[src/rtl/alu_seq_pkg.sv]
// Shared opcode encodings and controller state type for the sequential ALU.
package alu_seq_pkg;

  localparam logic [3:0] OP_ADD = 4'd0;
  localparam logic [3:0] OP_SUB = 4'd1;
  localparam logic [3:0] OP_AND = 4'd2;
  localparam logic [3:0] OP_OR  = 4'd3;
  localparam logic [3:0] OP_XOR = 4'd4;
  localparam logic [3:0] OP_INV = 4'd5;
  localparam logic [3:0] OP_CLR = 4'd6;
  localparam logic [3:0] OP_LSL = 4'd7;
  localparam logic [3:0] OP_LSR = 4'd8;
  localparam logic [3:0] OP_ASR = 4'd9;
  localparam logic [3:0] OP_ROL = 4'd10;
  localparam logic [3:0] OP_ROR = 4'd11;

  typedef enum logic {
    S_IDLE,
    S_SHIFT
  } state_e;

  function automatic logic is_shift_op(input logic [3:0] op);
    return (op >= OP_LSL) && (op <= OP_ROR);
  endfunction

endpackage

[src/rtl/alu_shift_unit.sv]
// Iterative shifter: loads on i_start, moves one bit per cycle, pulses o_done
// with the final value and last bit shifted out on the cycle of the last step.
module alu_shift_unit
  import alu_seq_pkg::*;
#(
  parameter int unsigned WIDTH   = 4,
  parameter int unsigned SHAMT_W = $clog2(WIDTH)
) (
  input  logic               clk,
  input  logic               reset,
  input  logic               i_start,
  input  logic [3:0]         i_op,
  input  logic [WIDTH-1:0]   i_data,
  input  logic [SHAMT_W-1:0] i_amt,
  output logic               o_done,
  output logic [WIDTH-1:0]   o_result,
  output logic               o_carry
);

  logic               r_active;
  logic [3:0]         r_op;
  logic [WIDTH-1:0]   r_data;
  logic [SHAMT_W-1:0] r_cnt;
  logic [WIDTH-1:0]   w_next;
  logic               w_out_bit;

  always_comb begin
    w_next    = {r_data[WIDTH-2:0], 1'b0};
    w_out_bit = r_data[WIDTH-1];
    case (r_op)
      OP_LSR: begin
        w_next    = {1'b0, r_data[WIDTH-1:1]};
        w_out_bit = r_data[0];
      end
      OP_ASR: begin
        w_next    = {r_data[WIDTH-1], r_data[WIDTH-1:1]};
        w_out_bit = r_data[0];
      end
      OP_ROL: begin
        w_next    = {r_data[WIDTH-2:0], r_data[WIDTH-1]};
        w_out_bit = r_data[WIDTH-1];
      end
      OP_ROR: begin
        w_next    = {r_data[0], r_data[WIDTH-1:1]};
        w_out_bit = r_data[0];
      end
      default: ;
    endcase
  end

  always_ff @(posedge clk) begin
    if (reset) begin
      r_active <= 1'b0;
      r_op     <= OP_LSL;
      r_data   <= '0;
      r_cnt    <= '0;
    end else if (i_start) begin
      r_active <= 1'b1;
      r_op     <= i_op;
      r_data   <= i_data;
      r_cnt    <= i_amt;
    end else if (r_active) begin
      r_data <= w_next;
      r_cnt  <= r_cnt - SHAMT_W'(1);
      if (r_cnt == SHAMT_W'(1)) r_active <= 1'b0;
    end
  end

  // The final step is handed out combinationally so the top registers it directly.
  assign o_done   = r_active && (r_cnt == SHAMT_W'(1));
  assign o_result = w_next;
  assign o_carry  = w_out_bit;

endmodule

[src/rtl/alu_seq.sv]
// Registered ALU with valid/ready on both sides; single-cycle arithmetic/logic
// ops and multi-cycle shifts/rotates through alu_shift_unit.
module alu_seq
  import alu_seq_pkg::*;
#(
  parameter int unsigned WIDTH   = 4,
  parameter int unsigned SHAMT_W = $clog2(WIDTH)
) (
  input  logic             clk,
  input  logic             reset,
  input  logic             in_valid,
  output logic             in_ready,
  input  logic [3:0]       op,
  input  logic [WIDTH-1:0] in1,
  input  logic [WIDTH-1:0] in2,
  output logic             out_valid,
  input  logic             out_ready,
  output logic [WIDTH-1:0] out,
  output logic             carry,
  output logic             overflow,
  output logic             zero,
  output logic             negative,
  output logic             illegal
);

  state_e             r_state, w_state_next;
  logic               r_out_valid, r_carry, r_ovf, r_zero, r_neg, r_ill;
  logic [WIDTH-1:0]   r_out;

  logic               w_accept, w_shift_start, w_shift_done, w_shift_carry;
  logic [SHAMT_W-1:0] w_amt;
  logic [WIDTH-1:0]   w_shift_res, w_res;
  logic [WIDTH:0]     w_sum, w_diff;
  logic               w_c, w_v, w_ill;

  assign in_ready      = (r_state == S_IDLE) && (!r_out_valid || out_ready);
  assign w_accept      = in_valid && in_ready;
  assign w_amt         = in2[SHAMT_W-1:0];
  assign w_shift_start = w_accept && is_shift_op(op) && (w_amt != '0);

  assign w_sum  = {1'b0, in1} + {1'b0, in2};
  assign w_diff = {1'b0, in1} - {1'b0, in2};

  always_comb begin
    w_res = '0;
    w_c   = 1'b0;
    w_v   = 1'b0;
    w_ill = 1'b0;
    case (op)
      OP_ADD: begin
        {w_c, w_res} = w_sum;
        w_v = (in1[WIDTH-1] == in2[WIDTH-1]) && (w_sum[WIDTH-1] != in1[WIDTH-1]);
      end
      OP_SUB: begin
        {w_c, w_res} = w_diff;
        w_v = (in1[WIDTH-1] != in2[WIDTH-1]) && (w_diff[WIDTH-1] != in1[WIDTH-1]);
      end
      OP_AND: w_res = in1 & in2;
      OP_OR:  w_res = in1 | in2;
      OP_XOR: w_res = in1 ^ in2;
      OP_INV: w_res = ~in1;
      OP_CLR: w_res = '0;
      // Zero-amount shifts complete here without entering the shift unit.
      OP_LSL, OP_LSR, OP_ASR, OP_ROL, OP_ROR: w_res = in1;
      default: w_ill = 1'b1;
    endcase
  end

  always_comb begin
    w_state_next = r_state;
    case (r_state)
      S_IDLE:  if (w_shift_start) w_state_next = S_SHIFT;
      S_SHIFT: if (w_shift_done) w_state_next = S_IDLE;
      default: w_state_next = S_IDLE;
    endcase
  end

  always_ff @(posedge clk) begin
    if (reset) r_state <= S_IDLE;
    else       r_state <= w_state_next;
  end

  always_ff @(posedge clk) begin
    if (reset) begin
      r_out_valid <= 1'b0;
      r_out       <= '0;
      r_carry     <= 1'b0;
      r_ovf       <= 1'b0;
      r_zero      <= 1'b0;
      r_neg       <= 1'b0;
      r_ill       <= 1'b0;
    end else begin
      if (r_out_valid && out_ready) r_out_valid <= 1'b0;
      if (w_accept && !w_shift_start) begin
        r_out_valid <= 1'b1;
        r_out       <= w_res;
        r_carry     <= w_c;
        r_ovf       <= w_v;
        r_zero      <= (w_res == '0);
        r_neg       <= w_res[WIDTH-1];
        r_ill       <= w_ill;
      end else if (w_shift_done) begin
        r_out_valid <= 1'b1;
        r_out       <= w_shift_res;
        r_carry     <= w_shift_carry;
        r_ovf       <= 1'b0;
        r_zero      <= (w_shift_res == '0);
        r_neg       <= w_shift_res[WIDTH-1];
        r_ill       <= 1'b0;
      end
    end
  end

  alu_shift_unit #(
    .WIDTH  (WIDTH),
    .SHAMT_W(SHAMT_W)
  ) u_shift (
    .clk     (clk),
    .reset   (reset),
    .i_start (w_shift_start),
    .i_op    (op),
    .i_data  (in1),
    .i_amt   (w_amt),
    .o_done  (w_shift_done),
    .o_result(w_shift_res),
    .o_carry (w_shift_carry)
  );

  assign out_valid = r_out_valid;
  assign out       = r_out;
  assign carry     = r_carry;
  assign overflow  = r_ovf;
  assign zero      = r_zero;
  assign negative  = r_neg;
  assign illegal   = r_ill;

endmodule

[config.mk]
export PLATFORM = ihp-sg13g2
export DESIGN_NAME = alu_seq
export DESIGN_NICKNAME = d
export VERILOG_FILES = /design/src/rtl/alu_seq_pkg.sv /design/src/rtl/alu_shift_unit.sv /design/src/rtl/alu_seq.sv
export SDC_FILE = /design/constraint.sdc
export NUM_CORES = 1
export LEC_CHECK = 0
export BUFFER_PORTS_ARGS = -buffer_cell sg13g2_buf_1
export CAP_MARGIN = 20
export CORE_UTILIZATION = 45
export CTS_CLUSTER_DIAMETER = 50
export DETAILED_ROUTE_END_ITERATION = 8
export GPL_TIMING_DRIVEN = 0
export PLACE_DENSITY = 0.75
export SLEW_MARGIN = 20
export SYNTH_ARGS = -nofsm -noshare
export SYNTH_HDL_FRONTEND = slang
export SYNTH_SLANG_ARGS = --single-unit
[constraint.sdc]
create_clock -name clk -period 1.8 [get_ports clk]
set_clock_uncertainty 0.2 [all_clocks]
set_input_delay 0.18 -clock clk [delete_from_list [all_inputs] [get_ports clk]]
set_output_delay 0.18 -clock clk [all_outputs]
set_load 0.02 [all_outputs]
; After elaboration in Yosys (flattened, before gate mapping)
; Cells that the tools add are included.
[classes]
n_reduce_logical = 23
addsub = 3
div_mod_pow = 0
magnitude_cmp = 2
n_mux = 30
bitwise = 5
n_mul = 0
shifts = 0
n_eq_ne = 20
[op_table]
columns = operator, count
row1 = 4-bit equality test (second input constant), 8
row2 = 4-bit case mux with 7 select lines, 1
row3 = 1-bit 2-to-1 mux, 19
row4 = 4-bit by 3-bit equality test with 1-bit output (second input constant), 4
row5 = 4-bit 2-to-1 mux, 4
row6 = 4-bit case mux with 4 select lines, 1
row7 = 4-bit logical NOT, 3
row8 = 12-bit OR reduction, 1
row9 = 1-bit logical AND, 10
row10 = 4-bit by 2-bit equality test with 1-bit output (second input constant), 2
row11 = 1-bit case mux with 2 select lines, 3
row12 = 2-bit nonzero test, 3
row13 = 4-bit by 4-bit adder with 5-bit output, 1
row14 = 5-bit OR reduction, 1
row15 = 4-bit by 4-bit subtractor with 5-bit output, 1
row16 = 4-bit bitwise AND, 1
row17 = 4-bit by 1-bit equality test with 1-bit output (second input constant), 1
row18 = 4-bit by 3-bit greater-or-equal comparator with 1-bit output (second input constant), 1
row19 = 4-bit less-or-equal comparator (second input constant), 1
row20 = 2-bit 2-to-1 mux, 2
row21 = 4-bit inverter, 1
row22 = 4-bit bitwise OR, 1
row23 = 4-bit XOR, 1
row24 = 1-bit != test, 3
row25 = other kinds (8), 9
[word_totals]
mem_bits_ro = 0
latchBits = 0
elab_cells = 95
regBits = 22
memories = 0
ram_bits = 0

; Depth between registers and ports, before layout
; Gate-level depths: netlist (run 1).
[depth]
ltp_word = 9
depth_mapped = 10
ltp_nobuf = 7

; Cells and area by module
; From an unflattened synthesis (run 1), not the netlist that was laid out.
[unflattened]
cells_unflattened = 249
hier_area_um2 = 3292.9
[by_module_without_submodules]
columns = mod, cells_each, instances, area_per_inst_um2, seq_area_each_um2
row1 = alu_seq, 181, 1, 2139.0, 489.9
row2 = alu_shift_unit, 68, 1, 1153.9, 538.9

; Worst setup path after synthesis (run 1)
; Ideal clock, no wire load.
[synth_path]
path_type = input -> register
start = in in2[1]
end = reg r_neg (netlist: negative)
cell_stages = 8
path_buffers = 1
slack_ps = 332
t_arrival_ps = 1145
setup_ps = 123
cell_sequence = buf_8 > nor2b_1 > a21oi_2 > a221oi_1 > xnor2_1 > a221oi_1 > mux2_1 > nor2_2
[synth_between]
elab_chain_len = 5
elab_cells_between_ends = 9
classes_between = add/sub: 2 / mux: 2 / reduce/logical: 5
[synth_rtl]
columns = item, line_no
row1 = from (decl), alu_seq.sv:15  ; input logic [WIDTH-1:0] in2,
row2 = "parallel branches: the longest is 5 deep, another holds 4-bit by 4-bit subtractor with 5-bit output", n/a
row3 = to (signal assigned), alu_seq.sv:100  ; r_neg <= w_res[WIDTH-1];
row4 = to (signal assigned), alu_seq.sv:108  ; r_neg <= w_shift_res[WIDTH-1];
row5 = to (decl), alu_seq.sv:27  ; logic r_out_valid, r_carry, r_ovf, r_zero, r_neg, r_ill;
; Several ways; the timed one is not identified.
; A chain may end at the register's enable or synchronous reset.

; Worst setup path in the final report (run 1)
[layout_path]
start = in op[0]
end = reg r_out[2] (netlist: out[2])
[layout_between]
elab_chain_len = 7
elab_cells_between_ends = 22
classes_between = order compare: 2 / eq/ne: 10 / mux: 2 / reduce/logical: 8
[layout_rtl]
columns = item, line_no
row1 = from (decl), alu_seq.sv:13  ; input logic [3:0] op,
row2 = 4-bit by 3-bit greater-or-equal comparator with 1-bit output or 4-bit less-or-equal comparator (tied branches), alu_seq_pkg.sv:23  ; return (op >= OP_LSL) && (op <= OP_ROR);
row3 = 1-bit logical AND, alu_seq_pkg.sv:23
row4 = 1-bit logical AND (2 in series), alu_seq.sv:39  ; assign w_shift_start = w_accept && is_shift_op(op) && (w_amt != '0);
row5 = 1-bit logical NOT, alu_seq.sv:94  ; if (w_accept && !w_shift_start) begin
row6 = 1-bit logical AND, alu_seq.sv:94
row7 = 4-bit 2-to-1 mux or 2-bit nonzero test (tied branches), n/a
row8 = to (signal assigned), alu_seq.sv:96  ; r_out <= w_res;
row9 = to (signal assigned), alu_seq.sv:104  ; r_out <= w_shift_res;
row10 = to (decl), alu_seq.sv:28  ; logic [WIDTH-1:0] r_out;
; Parallel ways exist; a longest one is shown, timed or not.

==> flow_metrics.tcl, run 1 <==
set metrics [dict create \
    num_antenna_cells 0 \
    r2r_end "out[0]" \
    final_nets 335 \
    numCtsBuffers 5 \
    grt_pass1_wl_um 11080 \
    cts.sinks 21 \
    fillers 414 \
    crit_family "simple AND/OR/NAND/NOR gates" \
    r2r-start "u_shift.r_cnt[0]" \
    path_clk_slew_ps 40 \
    hold_violations 0 \
    io_pins 27 \
    cp_slowest_cell "nor4_1" \
    holdPathStages 3 \
    dieArea_um2 14630 \
    route.detailed.drc 0 \
    cp-startpoint "op[0]" \
    cap_violations 0 \
    ir_worst_vdd_mv 1.140 \
    final.setup.tns_ps 0 \
    wl_metal2_um 3552 \
    wl_metal4_um 296 \
    path_cells "buf_1, buf_8, buf_1, nor4_1, nand2_1, o21ai_1, a221oi_1, mux2_1, nor2_1" \
    p_leak_nw 215.3 \
    wl_per_cell_um 21.35 \
    drtPass1Iterations 4 \
    drive_above_1_share 0.08750 \
    gr-total-overflow 0 \
    drtIter0Drc 133 \
    track_usage 0.06789 \
    startpoint_type "input pin" \
    synthFlopType "dfrbpq_1" \
    via_count 1904 \
    drv_fanout 0 \
    slew_headroom 0.7661 \
    die_w_um 120.9 \
    power_density_nw_per_um2 283.3 \
    syn_avg_cell_area_um2 13.68 \
    reg2reg_depth 8 \
    antenna_found_initial 0 \
    period_needed_ps 1662 \
    worst-path-buf-inv 3 \
    final_util 0.5539 \
    core_area_um2 7105 \
    start_util 0.4678 \
    die_h_um 120.9 \
    cp_common_cell "buf_1" \
    yosysSeqAreaShare 0.3095 \
    tightest_slew_ps 586.6 \
    min_period_over_period 0.9231 \
    path_max_fanout 8 \
    placement.io_buffers 21 \
    routed_wl_um 6833 \
    worstSetupEndpoint "out[2]" \
    synth_seq_cells 21 \
    hp-class "input pin to flip-flop" \
    status "completed" \
    multi_input_area_um2 1963 \
    ys_warn_count 1 \
    cp.arrival_ps 1530 \
    netlist_area_um2 3324 \
    grt_max_degree 9 \
    cts_tree "built" \
    setup_viol 0 \
    critPathKind "input pin to flip-flop" \
    slew_viol_final 0 \
    n_tap_cell 0 \
    dp_slack_ps -171.8 \
    antenna_left 0 \
    placementRows 22 \
    cts_root_buf "buf_4" \
    cts_buffer_depth 2 \
    ys_types 32 \
    critical_path_required_ps 1670 \
    max_stage_delay_ps 520 \
    worst-path-stages 9 \
    insertion_delay_ps 190 \
    routabilityCongestion 0.4844 \
    end_kind "flip-flop" \
    max_freq_ghz 0.6018 \
    metal3_length_um 2984 \
    synth_cells 243 \
    dp_hpwl_um 5506 \
    reg2reg_slack_ps 270 \
    regArea_um2 1029 \
    cts_htree_levels 2 \
    grt_pass1_vias 1870 \
    area_growth_pct 18.40 \
    setup_ws_ps 138.4 \
    drt-vias-per-instance 5.950 \
]
-- cell families (layout without fill, tap and decap cells) --
group | Yosys count | after routing | synth area share
other cells | 1 | 21 | 0.002184
compound gates | 64 | 64 | 0.1959
xor+xnor | 8 | 8 | 0.03494
simple gates | 116 | 116 | 0.3106
flops | 21 | 21 | 0.3095
buf+inv | 24 | 81 | 0.09771
mux | 9 | 9 | 0.04913
-- worst reg2reg max path, stage by stage, from the launching register on --
cell	delay, ps
dfrbpq_1	210
nor2b_1	170
nand2_1	240
buf_8	140
buf_1	140
nand2b_1	70
o21ai_1	60
a21oi_1	90
and2_1	100
-- metal layers --
metal,part of all wire,vias to the layer above,global-route usage
Metal2,0.52,847,0.1766
Metal3,0.44,65,0.1032
Metal4,0.043,0,0.0003271
Metal5,0,-,0
Metal1,-,992,-
-- sequential cells by signal, indices dropped and copies added (netlist names) --
register,count
overflow,1
r_state,1
u_shift.r_data,4
carry,1
illegal,1
out,3
u_shift.r_cnt,2
u_shift.r_op,4
out_valid,1
zero,1
u_shift.r_active,1
negative,1
-- Yosys cell counts (2+ instances only) --
library cell	number	share of area
inv_1	6	0.0098
buf_2	2	0.0055
o21ai_1	16	0.044
nand3b_1	4	0.015
a221oi_1	7	0.031
buf_8	7	0.050
nor3_1	7	0.019
dfrbpq_1	21	0.31
a21o_1	5	0.019
a21oi_1	30	0.082
a22oi_1	5	0.016
nor2_1	21	0.046
or2_1	6	0.016
nand2b_1	15	0.041
or2_2	2	0.0066
mux2_1	9	0.049
nand4_1	4	0.013
nand2_1	17	0.037
nand3_1	10	0.027
nor4_1	2	0.0066
buf_4	5	0.022
and2_1	6	0.016
nor2b_1	17	0.046
nor2b_2	2	0.0076
buf_1	3	0.0066
xnor2_1	8	0.035
-- metrics by stage --
stage	cells	power [mW]	hold slack [ps]	instance area, um^2
after CTS	310	1.113	0.3154	3859
final	320	1.115	0.1878	3935
after detailed placement	300	0.8958	91.28	3738
after global routing	320	1.172	10.39	3935
after global placement	284	0.8830	89.00	3622
after floorplan	263	0.8341	75.69	3469
-- area by class of cell --
| cell class | instances | area share |
|---|---|---|
| multi-input combinational | 197 | 0.4988 |
| clock buffer | 5 | 0.01844 |
| buffer | 18 | 0.07423 |
| clock inverter | 3 | 0.004149 |
| inverter | 6 | 0.008299 |
| timing repair buffer | 49 | 0.09590 |
| sequential | 21 | 0.2614 |
| tie | 21 | 0.03873 |
-- layout by cell type, fill, tap and decap left out, types with 5 or more instances in the layout --
| cell type | instances |
|---|---|
| a21o_1 | 5 |
| a21oi_1 | 30 |
| a221oi_1 | 7 |
| a22oi_1 | 5 |
| and2_1 | 6 |
| buf_1 | 48 |
| buf_4 | 10 |
| buf_8 | 7 |
| dfrbpq_1 | 21 |
| inv_1 | 9 |
| mux2_1 | 9 |
| nand2_1 | 17 |
| nand2b_1 | 15 |
| nand3_1 | 10 |
| nor2_1 | 21 |
| nor2b_1 | 17 |
| nor3_1 | 7 |
| o21ai_1 | 16 |
| or2_1 | 6 |
| tiehi | 21 |
| xnor2_1 | 8 |
-- how the worst min path moves through the flow --
stage               startpoint                to
5_1_grt                 in2[0]  u_shift.r_cnt[0]
3_5_place_dp   u_shift.r_op[3]   u_shift.r_op[3]
6_report                in2[0]  u_shift.r_cnt[0]
2_1_floorplan  u_shift.r_op[3]   u_shift.r_op[3]
3_3_place_gp   u_shift.r_op[3]   u_shift.r_op[3]
4_1_cts                 in2[0]  u_shift.r_cnt[0]
-- what timing repair did --
item,in CTS,in global routing
endpoints found under the hold margin,2,0
hold buffers,2,0
endpoints found under the setup margin,0,9
resized for setup,0,1
setup buffers,0,10
-- power breakdown --
| group | total, mW | internal, mW | switching, mW |
|---|---|---|---|
| registers | 0.665 | 0.654 | 0.0111 |
| clock network | 0.214 | 0.107 | 0.107 |
| logic | 0.236 | 0.108 | 0.127 |
| total | 1.11 | 0.869 | 0.245 |
Note: power is estimated with default switching activity, not from simulation.
==> run 2, diff against run 1 <==
--- a/config.mk
+++ b/config.mk
@@ -12,6 +12,8 @@
 export DETAILED_ROUTE_END_ITERATION = 8
 export GPL_TIMING_DRIVEN = 0
 export PLACE_DENSITY = 0.75
+export RECOVER_POWER = 25
+export SETUP_SLACK_MARGIN = 0.05
 export SLEW_MARGIN = 20
 export SYNTH_ARGS = -nofsm -noshare
 export SYNTH_HDL_FRONTEND = slang
==> run 2 against run 1 <==
Sequential power barely moved. Cell count fell by 0.63%. Worst setup slack improved by 17 ps. Clock power barely moved. Register-to-register slack barely moved.
==> flow_metrics.tcl, run 2 (synthesis gave the netlist of run 1 again) <==
set metrics [dict create \
    p_leak_nw 215.6 \
    worst-path-buf-inv 3 \
    status "completed" \
    die_h_um 120.9 \
    area_growth_pct 18.29 \
    io_pins 27 \
    gr-total-overflow 0 \
    cp_slowest_cell "a221oi_1" \
    via_count 1898 \
    path_max_fanout 8 \
    path_cells "buf_1, buf_1, nor2b_2, a21oi_2, a221oi_1, xnor2_1, a221oi_1, buf_2, nand4_1, o21ai_1" \
    layout_commonest_cell "buf_1" \
    drt-vias-per-instance 5.969 \
    power_mw 1.114 \
    start_util 0.4678 \
    grt_max_degree 9 \
    insertion_delay_ps 190 \
    path_clk_slew_ps 40 \
    drtPass1Iterations 4 \
    wl_per_cell_um 21.33 \
    final_cells 318 \
    startpoint_type "input pin" \
    grt_pass1_vias 1880 \
    crit_family "compound AO/OA/AOI/OAI gates" \
    n_tap_cell 0 \
    die_w_um 120.9 \
    period_needed_ps 1645 \
    slew_headroom 0.8810 \
    intPower_mw 0.8688 \
    layout_common_cells "buf_1 (46), a21oi_1 (30), nor2_1 (21), dfrbpq_1 (21), tiehi (21)" \
    placement.io_buffers 21 \
    dp_slack_ps -171.8 \
    route.detailed.drc 0 \
    cts.sinks 21 \
    power_density_nw_per_um2 283.2 \
    antenna_found_initial 0 \
    ir_worst_vdd_mv 1.140 \
    drtIter0Drc 191 \
    seqPwrFrac 0.597 \
    postPlaceCellArea_um2 3738 \
    power.switching_mw 0.2445 \
    cts_tree "built" \
    grt_pass1_wl_um 11180 \
    end_kind "flip-flop" \
    cp.arrival_ps 1510 \
    cap_violations 0 \
    rsz0062_at_grt "false" \
    tightest_slew_ps 298.3 \
    max_stage_delay_ps 240 \
    routed_wl_um 6783 \
    design_area_um2 3932 \
    drive_above_1_share 0.09119 \
    core_area_um2 7105 \
    antenna_left 0 \
    track_usage 0.06846 \
    numCtsBuffers 5 \
    min_period_over_period 0.9138 \
    clkPwrFrac 0.192 \
    critPathKind "input pin to flip-flop" \
    dp.cells 300 \
    setup_ws_ps 155.1 \
    max_freq_ghz 0.6079 \
    dieArea_um2 14630 \
    switching_share 0.2196 \
    reg2reg_slack_ps 280 \
    cts_buffer_depth 2 \
    final.setup.tns_ps 0 \
    cts_htree_levels 2 \
    slew_viol_final 0 \
    hp-class "input pin to flip-flop" \
    hold_violations 0 \
    drv_fanout 0 \
    setup_viol 0 \
    routabilityCongestion 0.4844 \
    num_antenna_cells 0 \
    p_comb_frac 0.211 \
    dp_hpwl_um 5506 \
    final_nets 333 \
    placementRows 22 \
    critical_path_required_ps 1660 \
    cts_root_buf "buf_4" \
]
[run 2: path summary, 6_finish.rpt]
kind | to | startpoint | cells after the start
max | zero | in2[0] | 10
min | u_shift.r_cnt[0] | in2[0] | 3
max reg2reg | out[0] | u_shift.r_cnt[0] | 8
min reg2reg | u_shift.r_op[3] | u_shift.r_op[3] | 2
[run 2: worst min-delay path, delay by kind of cell]
| family | cells | cell delay (ps) |
|---|---|---|
| buffers and inverters | 1 | 70 |
| AOI/OAI and AO/OA | 1 | 60 |
| and+or+nand+nor | 1 | 50 |
[run 2: area by class of cell]
class,count,area [um^2]
Buffer,18,292.1
Clock buffer,5,72.58
Clock inverter,3,16.33
Fill cell,415,3173
Inverter,6,32.66
Multi-Input combinational cell,197,1974
Sequential cell,21,1029
Tie cell,21,152.4
Timing Repair Buffer,47,362.9
[run 2: layer usage]
| metal | track usage | part of all wire | wire [um] | vias to the layer above |
|---|---|---|---|---|
| Metal1 | - | - | - | 988 |
| Metal4 | 0.0009814 | 0.054 | 364 | 0 |
| Metal2 | 0.1780 | 0.51 | 3466 | 843 |
| Metal3 | 0.1037 | 0.44 | 2953 | 67 |
| Metal5 | 0 | 0 | 0 | - |
[run 2: metrics by stage]
stage | utilization | hold slack (ps)
after floorplan | - | 75.69
after global placement | 0.5097 | 89.00
after detailed placement | 0.5260 | 91.28
after CTS | 0.5452 | 0.3154
after global routing | 0.5534 | 10.39
final | 0.5534 | 0.5234
[run 2: power groups by stage]
stage	Clock [mW]	Combinational (mW)	Sequential, mW
6_report	0.214	0.235	0.665
5_1_grt	0.245	0.261	0.667
4_1_cts	0.222	0.228	0.665
3_5_place_dp	0	0.223	0.673
3_3_place_gp	0	0.211	0.672
2_1_floorplan	0	0.158	0.676
[run 2: timing repair]
item | 4_1_cts | 5_1_grt
setup buffers | 2 | 6
hold buffers | 2 | 0
gates resized for setup | 0 | 2
endpoints found under the hold margin | 2 | 0
cloned | 0 | 0
pin swaps | 2 | 2
endpoints found under the setup margin | 4 | 9
==> run 3, diff against run 2 <==
--- a/config.mk
+++ b/config.mk
@@ -6,12 +6,11 @@
 export NUM_CORES = 1
 export LEC_CHECK = 0
 export BUFFER_PORTS_ARGS = -buffer_cell sg13g2_buf_1
-export CAP_MARGIN = 20
-export CORE_UTILIZATION = 45
+export CORE_UTILIZATION = 53
 export CTS_CLUSTER_DIAMETER = 50
 export DETAILED_ROUTE_END_ITERATION = 8
 export GPL_TIMING_DRIVEN = 0
-export PLACE_DENSITY = 0.75
+export PLACE_DENSITY = 0.87
 export RECOVER_POWER = 25
 export SETUP_SLACK_MARGIN = 0.05
 export SLEW_MARGIN = 20
==> constraint.sdc (replaced) <==
create_clock -name clk -period 1.5 [get_ports clk]
set_clock_uncertainty 0.2 [all_clocks]
set_input_delay 0.15 -clock clk [delete_from_list [all_inputs] [get_ports clk]]
set_output_delay 0.15 -clock clk [all_outputs]
set_load 0.02 [all_outputs]
==> run 3 against run 2 <==
Via count up 3.4%. Global-route usage increased by 0.72 points. First-iteration DRC count decreased by 13%. Power grew 25%. Register-to-register slack got worse by 150 ps. Sequential share of layout area is 2.4 points lower. Routed wire length rose by 4.4%. Critical path type unchanged. Largest cell class unchanged.
==> flow_metrics.tcl, run 3 (synthesis gave the netlist of run 1 again) <==
set metrics [dict create \
    io_pins 27 \
    cp_slowest_cell "a221oi_1" \
    drive_above_1_share 0.1557 \
    cts_htree_levels 2 \
    status "completed" \
    period_needed_ps 1426 \
    gr-total-overflow 0 \
    ir_worst_vdd_mv 2.414 \
    cap_violations 0 \
    critPathKind "input pin to flip-flop" \
    route.detailed.drc 0 \
    critical_path_required_ps 1380 \
    grt_max_degree 9 \
    path_clk_slew_ps 50 \
    dieArea_um2 13040 \
    slew_headroom 0.8683 \
    min_period_over_period 0.9506 \
    slew_viol_final 0 \
    num_antenna_cells 0 \
    tightest_slew_ps 330.1 \
    start_util 0.5585 \
    routed_wl_um 7084 \
    cts_tree "built" \
    path_max_fanout 5 \
    antenna_left 0 \
    rsz0062_at_grt "true" \
    cts_buffer_depth 2 \
    startpoint_type "input pin" \
    p_leak_nw 128.7 \
    cts.sinks 21 \
    fillers 295 \
    max_stage_delay_ps 230 \
    antenna_found_initial 0 \
    setup_viol 0 \
    path_cells "buf_16, buf_16, nor2b_2, a21oi_2, a221oi_1, xnor2_1, a221oi_1, buf_2, buf_1, mux2_1, nor2_2" \
    drv_fanout 0 \
    routabilityCongestion 0.4795 \
    final_nets 349 \
    power_density_nw_per_um2 323.0 \
    cts_root_buf "buf_4" \
    track_usage 0.07564 \
    placementRows 20 \
    dp_hpwl_um 5244 \
    die_w_um 114.2 \
    cp.arrival_ps 1300 \
    insertion_delay_ps 200 \
    hold_violations 0 \
    drtIter0Drc 166 \
    grt_pass1_vias 1898 \
    placement.io_buffers 21 \
    drtPass1Iterations 4 \
    layout_common_cells "buf_1 (45), a21oi_1 (28), nor2_1 (21), dfrbpq_1 (21), tiehi (21)" \
    n_tap_cell 0 \
    power_mw 1.396 \
    drt-vias-per-instance 5.877 \
    numCtsBuffers 5 \
    max_freq_ghz 0.7013 \
    die_h_um 114.2 \
    area_growth_pct 30.08 \
    final.setup.tns_ps 0 \
    core_area_um2 5951 \
    wl_per_cell_um 21.21 \
    grt_pass1_wl_um 11120 \
    end_kind "flip-flop" \
    via_count 1963 \
    hp-class "input pin to flip-flop" \
    layout_commonest_cell "buf_1" \
    hold_slack_ps 20.62 \
]
-- run 3: cell types whose count changed in the layout (fill, tap and decap cells not counted), sizes merged --
cell,previous run,this run
buf,67,80
dlygate4sd3,2,5
-- run 3: critical path: cells and delay by family --
kind | cells | cell delay, ps
simple gates | 2 | 160
mux | 1 | 100
xor+xnor | 1 | 120
compound gates | 3 | 460
buf+inv | 4 | 300
-- run 3: path summary, 6_finish.rpt --
path	end	from	slack (ps)	cells past startpoint
worst max-delay path	negative	in2[0]	70	11
worst min-delay path	u_shift.r_data[0]	in1[0]	20	3
worst max register to register	carry	u_shift.r_op[1]	130	6
worst min register to register	u_shift.r_op[3]	u_shift.r_op[3]	100	2
-- run 3: power by group --
part	internal (mW)	total [mW]	switching (mW)
registers	0.784	0.798	0.0140
logic	0.170	0.334	0.164
clock network	0.129	0.264	0.135
total	1.08	1.40	0.313
-- run 3: repair_timing --
item                                   in CTS  in global routing
hold buffers                                5                  0
setup buffers                               7                 14
resized for setup                           8                 31
endpoints found under the hold margin       5                  0
pin swaps                                   3                 14
setup endpoints to repair                  16                 15
cloned                                      0                  0
-- run 3: per-layer routing --
metal   part of all wire  up-vias  routed length (um)  GRT usage
Metal1                 -     1015                   -          -
Metal2              0.50      848                3541     0.2018
Metal3              0.42      100                2964     0.1111
Metal4             0.082        0                 578  0.0007405
Metal5                 0        -                   0          0
-- run 3: layout make-up --
type / count / area (um^2) / share of cell area
Clock buffer: 5 / 72.58 / 0.01679
Clock inverter: 3 / 16.33 / 0.003777
Inverter: 6 / 34.47 / 0.007973
Tie cell: 21 / 152.4 / 0.03525
Timing Repair Buffer: 63 / 685.8 / 0.1586
Sequential cell: 21 / 1029 / 0.2379
Multi-Input combinational cell: 197 / 2018 / 0.4666
Buffer: 18 / 315.7 / 0.07302
-- run 3: stage by stage --
| step | area (um^2) | util | cells | setup slack [ps] |
|---|---|---|---|---|
| detailed placement | 3738 | 0.6280 | 300 | -479.7 |
| global route | 4324 | 0.7265 | 334 | -32.07 |
| CTS | 3999 | 0.6720 | 320 | 41.45 |
| finish | 4324 | 0.7265 | 334 | 74.17 |
| global placement | 3622 | 0.6085 | 284 | -369.2 |
| floorplan | 3469 | - | 263 | 62.18 |
